The PDK used here is IHP SG13G2 with a modified .lib file: the timing, capacitance and power values were changed, while the .lef, .gds and wire RC files are unchanged. All results below are for the modified .lib, and differ from what the original PDK gives.

===== src/rtl/fwd_hazard_ctrl.sv =====
// fwd_hazard_ctrl: EX-stage operand forwarding selects and load-use stall generation.
// Optional define FWD_HAZARD_CNT_EN adds saturating stall/forward event counters.
module fwd_hazard_ctrl #(
    parameter int REG_AW = 5
) (
    input  logic              clk_i,
    input  logic              rst_i,
    input  logic              id_valid_i,
    input  logic [REG_AW-1:0] id_rs1_i,
    input  logic [REG_AW-1:0] id_rs2_i,
    input  logic [REG_AW-1:0] id_rd_i,
    input  logic              id_regwrite_i,
    input  logic              id_memread_i,
    input  logic              flush_i,
    output logic [1:0]        fwd_a_sel_o,
    output logic [1:0]        fwd_b_sel_o,
    output logic              stall_o
`ifdef FWD_HAZARD_CNT_EN
    ,
    output logic [15:0]       stall_cnt_o,
    output logic [15:0]       fwd_cnt_o
`endif
);
    logic              idex_valid_q, idex_regwrite_q, idex_memread_q;
    logic [REG_AW-1:0] idex_rs1_q, idex_rs2_q, idex_rd_q;
    logic              exmem_valid_q, exmem_regwrite_q;
    logic [REG_AW-1:0] exmem_rd_q;
    logic              memwb_valid_q, memwb_regwrite_q;
    logic [REG_AW-1:0] memwb_rd_q;
    logic              idex_valid_d, idex_regwrite_d, idex_memread_d;
    logic [REG_AW-1:0] idex_rs1_d, idex_rs2_d, idex_rd_d;
    logic              exmem_wr, memwb_wr;

    assign stall_o = idex_valid_q && idex_memread_q && (idex_rd_q != '0) && id_valid_i && !flush_i
                     && ((idex_rd_q == id_rs1_i) || (idex_rd_q == id_rs2_i));

    // A squashed, stalled or invalid ID slot enters ID/EX as an all-zero bubble
    always_comb begin
        idex_valid_d    = id_valid_i && !stall_o && !flush_i;
        idex_rs1_d      = idex_valid_d ? id_rs1_i : '0;
        idex_rs2_d      = idex_valid_d ? id_rs2_i : '0;
        idex_rd_d       = idex_valid_d ? id_rd_i : '0;
        idex_regwrite_d = idex_valid_d && id_regwrite_i;
        idex_memread_d  = idex_valid_d && id_memread_i;
    end

    always_ff @(posedge clk_i or negedge rst_i) begin
        if (!rst_i) begin
            idex_valid_q     <= 1'b0;
            idex_rs1_q       <= '0;
            idex_rs2_q       <= '0;
            idex_rd_q        <= '0;
            idex_regwrite_q  <= 1'b0;
            idex_memread_q   <= 1'b0;
            exmem_valid_q    <= 1'b0;
            exmem_rd_q       <= '0;
            exmem_regwrite_q <= 1'b0;
            memwb_valid_q    <= 1'b0;
            memwb_rd_q       <= '0;
            memwb_regwrite_q <= 1'b0;
        end else begin
            memwb_valid_q    <= exmem_valid_q;
            memwb_rd_q       <= exmem_rd_q;
            memwb_regwrite_q <= exmem_regwrite_q;
            exmem_valid_q    <= idex_valid_q;
            exmem_rd_q       <= idex_rd_q;
            exmem_regwrite_q <= idex_regwrite_q;
            idex_valid_q     <= idex_valid_d;
            idex_rs1_q       <= idex_rs1_d;
            idex_rs2_q       <= idex_rs2_d;
            idex_rd_q        <= idex_rd_d;
            idex_regwrite_q  <= idex_regwrite_d;
            idex_memread_q   <= idex_memread_d;
        end
    end

    assign exmem_wr = exmem_valid_q && exmem_regwrite_q && (exmem_rd_q != '0);
    assign memwb_wr = memwb_valid_q && memwb_regwrite_q && (memwb_rd_q != '0);

    // EX/MEM checked first: it holds the most recent producer
    always_comb begin
        fwd_a_sel_o = 2'b00;
        fwd_b_sel_o = 2'b00;
        if (idex_valid_q) begin
            fwd_a_sel_o = (exmem_wr && exmem_rd_q == idex_rs1_q) ? 2'b10 :
                          (memwb_wr && memwb_rd_q == idex_rs1_q) ? 2'b01 : 2'b00;
            fwd_b_sel_o = (exmem_wr && exmem_rd_q == idex_rs2_q) ? 2'b10 :
                          (memwb_wr && memwb_rd_q == idex_rs2_q) ? 2'b01 : 2'b00;
        end
    end

`ifdef FWD_HAZARD_CNT_EN
    logic [15:0] stall_cnt_q, fwd_cnt_q;
    always_ff @(posedge clk_i or negedge rst_i) begin
        if (!rst_i) begin
            stall_cnt_q <= '0;
            fwd_cnt_q   <= '0;
        end else begin
            if (stall_o && stall_cnt_q != 16'hFFFF)
                stall_cnt_q <= stall_cnt_q + 16'd1;
            if ((fwd_a_sel_o != 2'b00 || fwd_b_sel_o != 2'b00) && fwd_cnt_q != 16'hFFFF)
                fwd_cnt_q <= fwd_cnt_q + 16'd1;
        end
    end
    assign stall_cnt_o = stall_cnt_q;
    assign fwd_cnt_o   = fwd_cnt_q;
`endif
endmodule


===== config.mk =====
export PLATFORM = ihp-sg13g2
export DESIGN_NAME = fwd_hazard_ctrl
export DESIGN_NICKNAME = d
export VERILOG_FILES = /design/src/rtl/fwd_hazard_ctrl.sv
export SDC_FILE = /design/constraint.sdc
export NUM_CORES = 1
export LEC_CHECK = 0
export ABC_CLOCK_PERIOD_IN_PS = 1000
export BUFFER_PORTS_ARGS = -buffer_cell sg13g2_buf_2
export CAP_MARGIN = 20
export CORE_UTILIZATION = 45
export DETAILED_ROUTE_END_ITERATION = 10
export LIB_FILES = /design/modified/sg13g2_stdcell_typ_1p20V_25C.lib
export MAX_ROUTING_LAYER = Metal4
export PLACE_DENSITY = 0.68
export SLEW_MARGIN = 20
export SYNTH_ARGS = -nofsm -noshare
export SYNTH_HDL_FRONTEND = slang
export SYNTH_SLANG_ARGS = --single-unit

===== constraint.sdc =====
create_clock -name clk_i -period 1 [get_ports clk_i]
set_input_delay 0.1 -clock clk_i [delete_from_list [all_inputs] [get_ports clk_i]]
set_output_delay 0.1 -clock clk_i [all_outputs]
set_load 0.05 [all_outputs]

===== ihp-sg13g2_excerpts/config.mk =====
# Excerpt of ihp-sg13g2/config.mk
# The design's config.mk overrides what is set with ?=.
export DONT_USE_CELLS += \
sg13g2_lgcp_1 \
sg13g2_sighold \
sg13g2_slgcp_1 \
sg13g2_dfrbp_2
export IO_PLACER_V ?= Metal2
export IO_PLACER_H ?= Metal3
export CORE_MARGIN ?= 17.5
export PLACE_DENSITY ?= 0.65
export MIN_ROUTING_LAYER    ?= Metal2
export MAX_ROUTING_LAYER    ?= Metal5

===== ihp-sg13g2_excerpts/tech.lef =====
# Excerpt of ihp-sg13g2/lef/sg13g2_tech.lef
LAYER Metal1
  TYPE ROUTING ;
  DIRECTION HORIZONTAL ;
  PITCH 0.42 ;
  WIDTH 0.16 ;
END Metal1
LAYER Metal2
  TYPE ROUTING ;
  DIRECTION VERTICAL ;
  PITCH 0.48 ;
  WIDTH 0.20 ;
END Metal2
LAYER Metal3
  TYPE ROUTING ;
  DIRECTION HORIZONTAL ;
  PITCH 0.42 ;
  WIDTH 0.20 ;
END Metal3
LAYER Metal4
  TYPE ROUTING ;
  DIRECTION VERTICAL ;
  PITCH 0.48 ;
  WIDTH 0.20 ;
END Metal4
LAYER Metal5
  TYPE ROUTING ;
  DIRECTION HORIZONTAL ;
  PITCH 0.42 ;
  WIDTH 0.20 ;
END Metal5
# Excerpt of ihp-sg13g2/lef/sg13g2_stdcell.lef
SITE CoreSite
  CLASS CORE ;
  SIZE 0.48 BY 3.78 ;
END CoreSite

===== ihp-sg13g2_excerpts/setRC.tcl =====
# Excerpt of ihp-sg13g2/setRC.tcl
# kohm/um and pF/um, for estimates until the routed wires are extracted.
set_layer_rc -layer Metal2 -resistance 2.53519E-03 -capacitance 1.69121E-04
set_layer_rc -layer Metal3 -resistance 1.54329E-03 -capacitance 1.82832E-04
set_layer_rc -layer Metal4 -resistance 6.31424E-04 -capacitance 1.66454E-04
set_layer_rc -layer Metal5 -resistance 6.84051E-04 -capacitance 8.57431E-05
set_wire_rc -signal -resistance 2.07259E-03 -capacitance 1.73072E-04
set_wire_rc -clock -resistance 2.48603E-03 -capacitance 1.44812E-04

===== ihp-sg13g2_excerpts/modified/cells.lib =====
/* modified .lib: these are not the original PDK's values */
/* Excerpt of the modified library that the flow read. Cells: for some kinds of gate, the type with
   the most instances after synthesis. It also covers part of the worst setup path after synthesis.
   Some of that path's arcs have their delay table, with only the index points near the path's slews
   and loads. Of an arc's conditions, only those that set its delay on the path are kept. Further
   tables are examples, with their first few index points only. Everything else is left out. */
/* /design/modified/sg13g2_stdcell_typ_1p20V_25C.lib (modified) */
library (sg13g2_stdcell_typ_1p20V_25C) {
  delay_model : table_lookup;
  capacitive_load_unit (1,pf);
  leakage_power_unit : "1pW";
  time_unit : "1ns";
  voltage_unit : "1V";
  input_threshold_pct_fall : 50;
  input_threshold_pct_rise : 50;
  nom_voltage : 1.2;
  output_threshold_pct_fall : 50;
  output_threshold_pct_rise : 50;
  slew_lower_threshold_pct_fall : 20;
  slew_lower_threshold_pct_rise : 20;
  slew_upper_threshold_pct_fall : 80;
  slew_upper_threshold_pct_rise : 80;
  power_lut_template (POWER_7x7ds1) {
    variable_1 : input_transition_time;
    variable_2 : total_output_net_capacitance;
  }
  lu_table_template (TIMING_DELAY_7x7ds1) {
    variable_1 : input_net_transition;
    variable_2 : total_output_net_capacitance;
  }
  power_lut_template (passive_POWER_7x1ds1) {
    variable_1 : input_transition_time;
  }
  cell (sg13g2_a21oi_1) {
    area : 9.072;
    pin (Y) {
      direction : "output";
      function : "!((A1*A2)+B1)";
      max_capacitance : 0.3;
      timing () {
        related_pin : "B1";
        timing_sense : negative_unate;
        timing_type : combinational;
        when : "(A1 * !A2)";
        cell_rise (TIMING_DELAY_7x7ds1) {
          index_1 ("0.0186, 0.0966, 0.174");
          index_2 ("0.001, 0.0234");
          values ( \
            "0.035844, 0.144084", \
            "0.0578941, 0.172626", \
            "0.0713309, 0.199846" \
          );
        }
      }
    }
    pin (A1) {
      direction : "input";
      capacitance : 0.0036167;
    }
    pin (A2) {
      direction : "input";
      capacitance : 0.00365939;
    }
    pin (B1) {
      direction : "input";
      capacitance : 0.00345395;
    }
  }
  cell (sg13g2_a22oi_1) {
    area : 10.8486;
    cell_leakage_power : 252.734;
    pin (Y) {
      direction : "output";
      function : "!((A1*A2)+(B1*B2))";
      max_capacitance : 0.3;
    }
    pin (A1) {
      direction : "input";
      capacitance : 0.00372433;
    }
    pin (A2) {
      direction : "input";
      capacitance : 0.00371483;
    }
    pin (B1) {
      direction : "input";
      capacitance : 0.00364544;
    }
    pin (B2) {
      direction : "input";
      capacitance : 0.00361847;
    }
  }
  cell (sg13g2_and2_1) {
    area : 9.072;
    cell_leakage_power : 165.132;
    pin (X) {
      direction : "output";
      function : "(A*B)";
      max_capacitance : 0.3;
      timing () {
        related_pin : "A";
        timing_sense : positive_unate;
        timing_type : combinational;
        cell_rise (TIMING_DELAY_7x7ds1) {
          index_1 ("0.0186, 0.0966, 0.174");
          index_2 ("0.001, 0.0234, 0.039");
          values ( \
            "0.0543639, 0.110767, 0.146604", \
            "0.0807595, 0.137961, 0.173735", \
            "0.098081, 0.15596, 0.191919" \
          );
        }
      }
    }
    pin (A) {
      direction : "input";
      capacitance : 0.0020849;
    }
    pin (B) {
      direction : "input";
      capacitance : 0.00207962;
    }
  }
  cell (sg13g2_buf_16) {
    area : 45.36;
    cell_leakage_power : 1593.2;
    pin (X) {
      direction : "output";
      function : "A";
      max_capacitance : 4.8;
      timing () {
        related_pin : "A";
        timing_sense : positive_unate;
        timing_type : combinational;
        cell_rise (TIMING_DELAY_7x7ds1) {
          index_1 ("0.0186, 0.0966");
          index_2 ("0.001, 0.3744");
          values ( \
            "0.0307833, 0.0714681", \
            "0.0514855, 0.0928268" \
          );
        }
      }
    }
    pin (A) {
      direction : "input";
      capacitance : 0.0194369;
    }
  }
  cell (sg13g2_dfrbpq_1) {
    area : 48.9888;
    cell_leakage_power : 837.246;
    pin (Q) {
      direction : "output";
      function : "IQ";
      max_capacitance : 0.3;
      timing () {
        related_pin : "CLK";
        timing_sense : non_unate;
        timing_type : rising_edge;
        cell_rise (TIMING_DELAY_7x7ds1) {
          index_1 ("0.0186, 0.0966");
          index_2 ("0.001, 0.0234");
          values ( \
            "0.090661, 0.128502", \
            "0.112452, 0.150627" \
          );
        }
      }
    }
    pin (CLK) {
      direction : "input";
      capacitance : 0.0025758;
      internal_power () {
        rise_power (passive_POWER_7x1ds1) {
          index_1 ("0.0186, 0.0966, 0.174");
          values ( \
            "0.0169016, 0.0163106, 0.016351" \
          );
        }
      }
    }
    pin (D) {
      direction : "input";
      capacitance : 0.00132025;
    }
    pin (RESET_B) {
      direction : "input";
      capacitance : 0.00473059;
    }
    ff (IQ,IQN) {
      clear : "RESET_B'";
      clocked_on : "CLK";
      next_state : "D";
    }
  }
  cell (sg13g2_inv_1) {
    area : 5.4432;
    cell_leakage_power : 89.4645;
    pin (Y) {
      direction : "output";
      function : "!(A)";
      max_capacitance : 0.3;
      timing () {
        related_pin : "A";
        timing_sense : negative_unate;
        timing_type : combinational;
        cell_rise (TIMING_DELAY_7x7ds1) {
          index_1 ("0.0186, 0.0966, 0.174");
          index_2 ("0.001, 0.0234, 0.039");
          values ( \
            "0.0113106, 0.0466933, 0.0704754", \
            "0.0219084, 0.0700585, 0.0947881", \
            "0.0272026, 0.0885665, 0.11618" \
          );
        }
      }
      internal_power () {
        related_pin : "A";
        rise_power (POWER_7x7ds1) {
          index_1 ("0.0186, 0.0966, 0.174");
          index_2 ("0.001, 0.0234, 0.039");
          values ( \
            "0.001488, 0.00191348, 0.00190763", \
            "0.00148756, 0.00167663, 0.00175176", \
            "0.00166737, 0.00162205, 0.00166743" \
          );
        }
      }
    }
    pin (A) {
      direction : "input";
      capacitance : 0.00332624;
    }
  }
  cell (sg13g2_nand3_1) {
    area : 9.072;
    cell_leakage_power : 129.905;
    pin (Y) {
      direction : "output";
      function : "!(A*B*C)";
      max_capacitance : 0.3;
      timing () {
        related_pin : "C";
        timing_sense : negative_unate;
        timing_type : combinational;
        cell_fall (TIMING_DELAY_7x7ds1) {
          index_1 ("0.0186, 0.0966, 0.174");
          index_2 ("0.001, 0.0234, 0.039");
          values ( \
            "0.0520075, 0.175187, 0.259753", \
            "0.0754325, 0.203624, 0.288644", \
            "0.090899, 0.227667, 0.313806" \
          );
        }
      }
    }
    pin (A) {
      direction : "input";
      capacitance : 0.0025342;
    }
    pin (B) {
      direction : "input";
      capacitance : 0.00264835;
    }
    pin (C) {
      direction : "input";
      capacitance : 0.00262167;
    }
  }
  cell (sg13g2_nand4_1) {
    area : 10.8864;
    pin (Y) {
      direction : "output";
      function : "!(A*B*C*D)";
      max_capacitance : 0.3;
      timing () {
        related_pin : "A";
        timing_sense : negative_unate;
        timing_type : combinational;
        cell_fall (TIMING_DELAY_7x7ds1) {
          index_1 ("0.0186, 0.0966");
          index_2 ("0.001, 0.0234, 0.039");
          values ( \
            "0.0519994, 0.214951, 0.326431", \
            "0.0757883, 0.245246, 0.357143" \
          );
        }
      }
    }
    pin (A) {
      direction : "input";
      capacitance : 0.00252651;
    }
    pin (B) {
      direction : "input";
      capacitance : 0.0026491;
    }
    pin (C) {
      direction : "input";
      capacitance : 0.00266558;
    }
    pin (D) {
      direction : "input";
      capacitance : 0.00263942;
    }
  }
  cell (sg13g2_nor2_1) {
    area : 7.2576;
    cell_leakage_power : 77.9481;
    pin (Y) {
      direction : "output";
      function : "!(A+B)";
      max_capacitance : 0.3;
    }
    pin (A) {
      direction : "input";
      capacitance : 0.00252376;
    }
    pin (B) {
      direction : "input";
      capacitance : 0.00242282;
    }
  }
  cell (sg13g2_nor4_1) {
    area : 10.8864;
    pin (Y) {
      direction : "output";
      function : "!(A+B+C+D)";
      max_capacitance : 0.3;
      timing () {
        related_pin : "C";
        timing_sense : negative_unate;
        timing_type : combinational;
        cell_rise (TIMING_DELAY_7x7ds1) {
          index_1 ("0.0186, 0.0966");
          index_2 ("0.0234, 0.039, 0.0648, 0.108");
          values ( \
            "0.222374, 0.334195, 0.518818, 0.827971", \
            "0.238136, 0.350344, 0.535431, 0.844929" \
          );
        }
      }
    }
    pin (A) {
      direction : "input";
      capacitance : 0.002479;
    }
    pin (B) {
      direction : "input";
      capacitance : 0.00249249;
    }
    pin (C) {
      direction : "input";
      capacitance : 0.00246703;
    }
    pin (D) {
      direction : "input";
      capacitance : 0.00235105;
    }
  }
  cell (sg13g2_o21ai_1) {
    area : 9.072;
    cell_leakage_power : 214.022;
    pin (Y) {
      direction : "output";
      function : "!((A1+A2)*B1)";
      max_capacitance : 0.3;
      timing () {
        related_pin : "A1";
        timing_sense : negative_unate;
        timing_type : combinational;
        cell_rise (TIMING_DELAY_7x7ds1) {
          index_1 ("0.0186, 0.0966");
          index_2 ("0.001, 0.0234");
          values ( \
            "0.0528048, 0.176665", \
            "0.0753252, 0.202265" \
          );
        }
      }
    }
    pin (A1) {
      direction : "input";
      capacitance : 0.00333783;
    }
    pin (A2) {
      direction : "input";
      capacitance : 0.00330719;
    }
    pin (B1) {
      direction : "input";
      capacitance : 0.00317753;
    }
  }
  cell (sg13g2_xor2_1) {
    area : 14.5152;
    cell_leakage_power : 365.938;
    pin (X) {
      direction : "output";
      function : "(A^B)";
      max_capacitance : 0.3;
      timing () {
        related_pin : "A";
        timing_sense : non_unate;
        timing_type : combinational;
        cell_rise (TIMING_DELAY_7x7ds1) {
          index_1 ("0.0186, 0.0966, 0.174");
          index_2 ("0.001, 0.0234");
          values ( \
            "0.060488, 0.196387", \
            "0.0899598, 0.23048", \
            "0.107996, 0.259179" \
          );
        }
      }
      internal_power () {
        related_pin : "B";
        rise_power (POWER_7x7ds1) {
          index_1 ("0.0186, 0.0966, 0.174");
          index_2 ("0.001, 0.0234, 0.039");
          values ( \
            "0.00964801, 0.00907952, 0.00878562", \
            "0.00870185, 0.00862647, 0.00843658", \
            "0.00849052, 0.00851928, 0.00837992" \
          );
        }
      }
    }
    pin (A) {
      direction : "input";
      capacitance : 0.00626234;
    }
    pin (B) {
      direction : "input";
      capacitance : 0.00559781;
    }
  }
}

(results with the modified .lib)
Yosys cells after proc, flatten, opt, wreduce, memory -nomap -nowiden
Index checks and enable logic that the tools add are counted.
{"block": "op_classes", "reduce_logical": 23, "addsub": 0, "n_bitwise": 0, "eq_ne": 6, "n_div": 0, "magnitude_cmp": 0, "shifts": 0, "multipliers": 0, "muxes": 9}
{"operator": "equality test 5 bit", "count": 6}
{"operator": "logical AND 1 bit", "count": 17}
{"operator": "2-to-1 mux 5 bit", "count": 3}
{"operator": "nonzero test 5 bit", "count": 3}
{"operator": "2-to-1 mux 2 bit", "count": 4}
{"operator": "logical NOT 1 bit", "count": 2}
{"operator": "2-to-1 mux 1 bit", "count": 2}
{"operator": "logical OR 1 bit", "count": 1}
{"block": "totals", "romBits": 0, "inputBits": 21, "mem_count": 0, "out_inout_bits": 5, "ram_bits": 0, "ff_bits": 32, "latchBits": 0}

Longest topological paths before layout
{"block": "depth", "depth_word": 9, "mapped_depth": 7}

Worst setup path before layout
Ideal clock, no wire load.
{"block": "synth_path", "path_type": "flip-flop to output port", "start": "reg idex_valid_q", "end": "out fwd_a_sel_o[0]", "arrival_ps": 734, "slack_ps": 166, "stages_incl_launch_ff": 5, "cell_sequence": "dfrbpq_1 > nand3_1 > a21oi_1 > nand4_1 > nor4_1"}
{"block": "synth_via", "elab_chain_len": 1}
{"item": "start, declared", "line": "24", "text": "logic idex_valid_q, idex_regwrite_q, idex_memread_q;"}
{"item": "start signal, assigned", "line": "68", "text": "idex_valid_q <= idex_valid_d;"}
{"item": "2-to-1 mux 2 bit", "line": "84", "text": "if (idex_valid_q) begin"}
{"item": "end, declared", "line": "15", "text": "output logic [1:0] fwd_a_sel_o,"}
Every way passes these cells.

Worst setup path after layout
{"block": "layout_path", "start": "reg exmem_rd_q[3]", "end": "out fwd_b_sel_o[1]"}
{"block": "layout_via", "elab_chain_len": 5}
{"item": "start, declared", "line": "27", "text": "logic [REG_AW-1:0] exmem_rd_q;"}
{"item": "start signal, assigned", "line": "66", "text": "exmem_rd_q <= idex_rd_q;"}
{"item": "nonzero test 5 bit", "line": "77", "text": "assign exmem_wr = exmem_valid_q && exmem_regwrite_q && (exmem_rd_q != '0);"}
{"item": "logical AND 1 bit", "line": "77"}
{"item": "logical AND 1 bit *", "line": "87", "text": "fwd_b_sel_o = (exmem_wr && exmem_rd_q == idex_rs2_q) ? 2'b10 :"}
{"item": "2-to-1 mux 2 bit *", "line": "87"}
{"item": "2-to-1 mux 2 bit *", "line": "84"}
{"item": "end, declared", "line": "16", "text": "output logic [1:0] fwd_b_sel_o,"}
Every way passes the cells marked *; elsewhere a longest branch is shown, timed or not.

The excerpt's cells in the synthesized netlist
{"cell": "dfrbpq_1", "count": 32, "total_area_um2": 1567.6}
{"cell": "xor2_1", "count": 19, "total_area_um2": 275.8}
{"cell": "inv_1", "count": 18, "total_area_um2": 98.0}
{"cell": "nor2_1", "count": 12, "total_area_um2": 87.1}
{"cell": "nor4_1", "count": 6, "total_area_um2": 65.3}
{"cell": "nand3_1", "count": 4, "total_area_um2": 36.3}
{"cell": "nand4_1", "count": 3, "total_area_um2": 32.7}
{"cell": "and2_1", "count": 2, "total_area_um2": 18.1}
{"cell": "buf_16", "count": 1, "total_area_um2": 45.4}
{"cell": "a22oi_1", "count": 1, "total_area_um2": 10.8}
{"cell": "a21oi_1", "count": 1, "total_area_um2": 9.1}
{"cell": "o21ai_1", "count": 1, "total_area_um2": 9.1}
{"cell": "other types (7)", "count": 28, "total_area_um2": 333.8}
{"cell": "total", "count": 128, "total_area_um2": 2589.1}

Worst setup path after synthesis, arc by arc
Ideal clock, no wire load.
{"block": "synth_launch", "path_type": "flip-flop to output port", "launch_clock_arrival_ns": 0.0000}
{"cell": "dfrbpq_1", "arc": "CLK to Q", "edges": "rise to rise", "input_slew_ns": 0.0000, "fanout": 5, "output_load_pF": 0.0108, "cell_delay_ns": 0.1019}
{"cell": "nand3_1", "arc": "C to Y", "edges": "rise to fall", "input_slew_ns": 0.0317, "fanout": 1, "output_load_pF": 0.0034, "cell_delay_ns": 0.0691}
{"cell": "a21oi_1", "arc": "B1 to Y", "edges": "fall to rise", "input_slew_ns": 0.0486, "fanout": 2, "output_load_pF": 0.0051, "cell_delay_ns": 0.0646}
{"cell": "nand4_1", "arc": "A to Y", "edges": "rise to fall", "input_slew_ns": 0.0596, "fanout": 1, "output_load_pF": 0.0025, "cell_delay_ns": 0.0753}
{"cell": "nor4_1", "arc": "C to Y", "edges": "fall to rise", "input_slew_ns": 0.0654, "fanout": 1, "output_load_pF": 0.0500, "cell_delay_ns": 0.4227}
{"block": "synth_path_end", "arrival_ns": 0.7336, "t_required_ns": 0.9000, "slack_ns": 0.1664}

(results with the modified .lib)
==> qor.yml <==
drt:
  post-route-drc-count: 0
  drtPass1Iterations: 4
  detailedRoute.firstIterationViolations: 17
  viasPerCell: 5.55
  antenna_left: 0
  wl_per_cell_um: 23.2
  wl_mm: 3.90
  vias: 932
hold_path:
  min-delay-start: "id_memread_i"
  whs_endpoint: "idex_memread_q"
  hold_path.class: "in2reg"
  whs_path_depth: 3
sta:
  rsz0062_at_grt: "no"
  drv_fanout: 0
  holdWs_ns: 0.0672
  setup_viol: 0
  maxSlewHeadroom_pct: 93.1
  finalMaxSlewViolations: 0
  period_minus_slack_ns: 0.824
  finalClockSkew_ns: 0.00237
  fin_setup_tns_ns: 0
  max_freq_ghz: 1.21
  timing_worst_slew_pin_value_ns: 0.173
  post-route-period-util_pct: 82.4
  timing.final.ws_setup_ns: 0.176
  hold_violations: 0
grt:
  overflow: 0
  grt_pass1_wl_mm: 6.36
  grt_pass1_vias: 1014
  grt_max_degree: 9
  grt_usage_pct: 6.83
  antenna_found_initial: 0
die:
  die-area_um2: 12300
  die_y_um: 111
  die_w_um: 111
  io_pins: 26
  initial_core_util_pct: 47.8
  taps: 0
  rows: 19
  core_um2: 5410
logic_synthesis:
  synth_fp_nets: 149
  syn-instance-count: 128
  synthTopCellsByArea: "dfrbpq_1 61%, xor2_1 11%, xnor2_1 6.2%"
  syn_area_per_cell_um2: 20.2
  yosys_warnings: 1
  yosysTopAreaCell: "dfrbpq_1"
  synth_seq_cells: 32
  post_synth_instance_area_um2: 2590
  yosysTopAreaCellShare_pct: 60.5
  yosysSeqAreaShare_pct: 60.5
  synth.distinct_cells: 19
clock_tree:
  cts_sinks: 32
  clock_latency_ns: 0.11
  cts_resized: 0
  cts_inserted_buffers: 9
  cts-root-buf: "buf_4"
  post-cts-setup-buffers: 0
  hold_buffers: 0
  path_clk_slew_ns: 0.02
  htreeDepth: 3
  cts_tree: "done"
  clk_path_buf_depth: 2
outcome:
  status: "completed"
critical_path:
  end_kind: "primary output"
  critPathBufInv: 1
  crit_type: "reg2out"
  cp_slowest_cell: "nor4_1"
  r2r-end: "idex_rd_q[4]"
  crit_chain: "xnor2_1 -> nand3_1 -> nor4_1 -> and2_1 -> buf_2"
  cp.arrival_ns: 0.72
  ff2ff_path_depth: 6
  cp_slowest_stage_delay_ns: 0.13
  cp-start-kind: "flip-flop"
  r2r_start: "idex_rd_q[4]"
  crit_fanout: 4
  crit_family: "simple AND/OR/NAND/NOR gates"
  r2r_slack_ns: 0.21
  required_ns: 0.90
run:
  drv_cap: 0
final_layout:
  nets: 191
  final_cell_mix: "32 x dfrbpq_1, 25 x buf_2, 19 x xor2_1"
  fin_util_pct: 54.4
  drive_gt1_share_pct: 26.2
  layout_commonest_cell: "dfrbpq_1"
  diodes: 0
  area_growth_pct: 13.7
power_and_ir_drop:
  ir_drop_mv: 22.1
  p_per_area_nw_per_um2: 1180
  leakagePower_nw: 202
place:
  routabilityCongestion: 0.689
  portBuffers: 25
  hpwl_mm: 3.26
  dp_worst_setup_slack_ns: 0.216
flip-flops by register name (all words and copies together) (netlist names):
signal and count:
exmem_rd_q 5, idex_rd_q 5, idex_rs1_q 5, idex_rs2_q 5, memwb_rd_q 5, exmem_regwrite_q 1, exmem_valid_q 1, idex_memread_q 1
idex_regwrite_q 1, idex_valid_q 1, memwb_regwrite_q 1, memwb_valid_q 1
power by group:
group	switching [mW]	internal (mW)
combinational	0.0707	0.0852
sequential	0.0291	2.74
clock	0.255	0.296
cells in the mapped netlist (all sizes together):
master  instances
dfrbpq         32
nor2           21
inv            19
xor2           19
xnor2          11
nor4            6
nand3           4
nand4           3
nor3            3
and2            2
buf             2
nand2b          2
a21oi           1
a22oi           1
nor2b           1
o21ai           1
area by class of cell:
| cell class | instances | area [um^2] |
|---|---|---|
| inverter | 19 | 105 |
| timing repair buffer | 33 | 285 |
| fill | 316 | 2470 |
| clock buffer | 9 | 131 |
| multi-input combinational | 75 | 856 |
| sequential | 32 | 1570 |
stage by stage:
stage               cell area [um^2]  power, mW  cells
floorplan                       2590       2.88    128
global placement                2810       2.94    159
detailed placement              2810       2.94    159
CTS                             2940       3.50    168
global route                    2940       3.58    168
finish                          2940       3.48    168
worst register-to-register path, stage delays in order, from the launching register on:
cell      delay, ns
dfrbpq_1       0.12
xor2_1         0.12
nor3_1         0.07
a22oi_1        0.08
o21ai_1        0.17
buf_1          0.13
nor2_1         0.03
routing by layer:
metal	GRT usage, %	up-vias	wire, um
Metal1	-	510	-
Metal2	12.5	400	2200
Metal3	7.72	22	1640
Metal4	0	0	64
Metal5	-	-	0
cells by family (layout without fill, tap and decap cells):
logic type | Yosys count | in the layout | synth area share [%]
XOR/XNOR | 30 | 30 | 16.8
buffers and inverters | 21 | 61 | 6.38
flip-flops | 32 | 32 | 60.5
AND/OR/NAND/NOR | 42 | 42 | 15.1
AO/OA/AOI/OAI | 3 | 3 | 1.12
worst max-delay path by stage:
stage / endpoint / cells after the start / slack (ns) / startpoint
after floorplan: fwd_a_sel_o[0] / 4 / 0.17 / idex_valid_q
after global placement: idex_regwrite_q / 7 / 0.27 / id_rs1_i[3]
after detailed placement: idex_rd_q[4] / 7 / 0.22 / id_rs1_i[3]
after CTS: fwd_a_sel_o[0] / 5 / 0.16 / idex_valid_q
after global routing: fwd_a_sel_o[0] / 5 / 0.08 / idex_valid_q
final: fwd_b_sel_o[1] / 5 / 0.18 / exmem_rd_q[3]
Power figures use the tool's default switching activity.
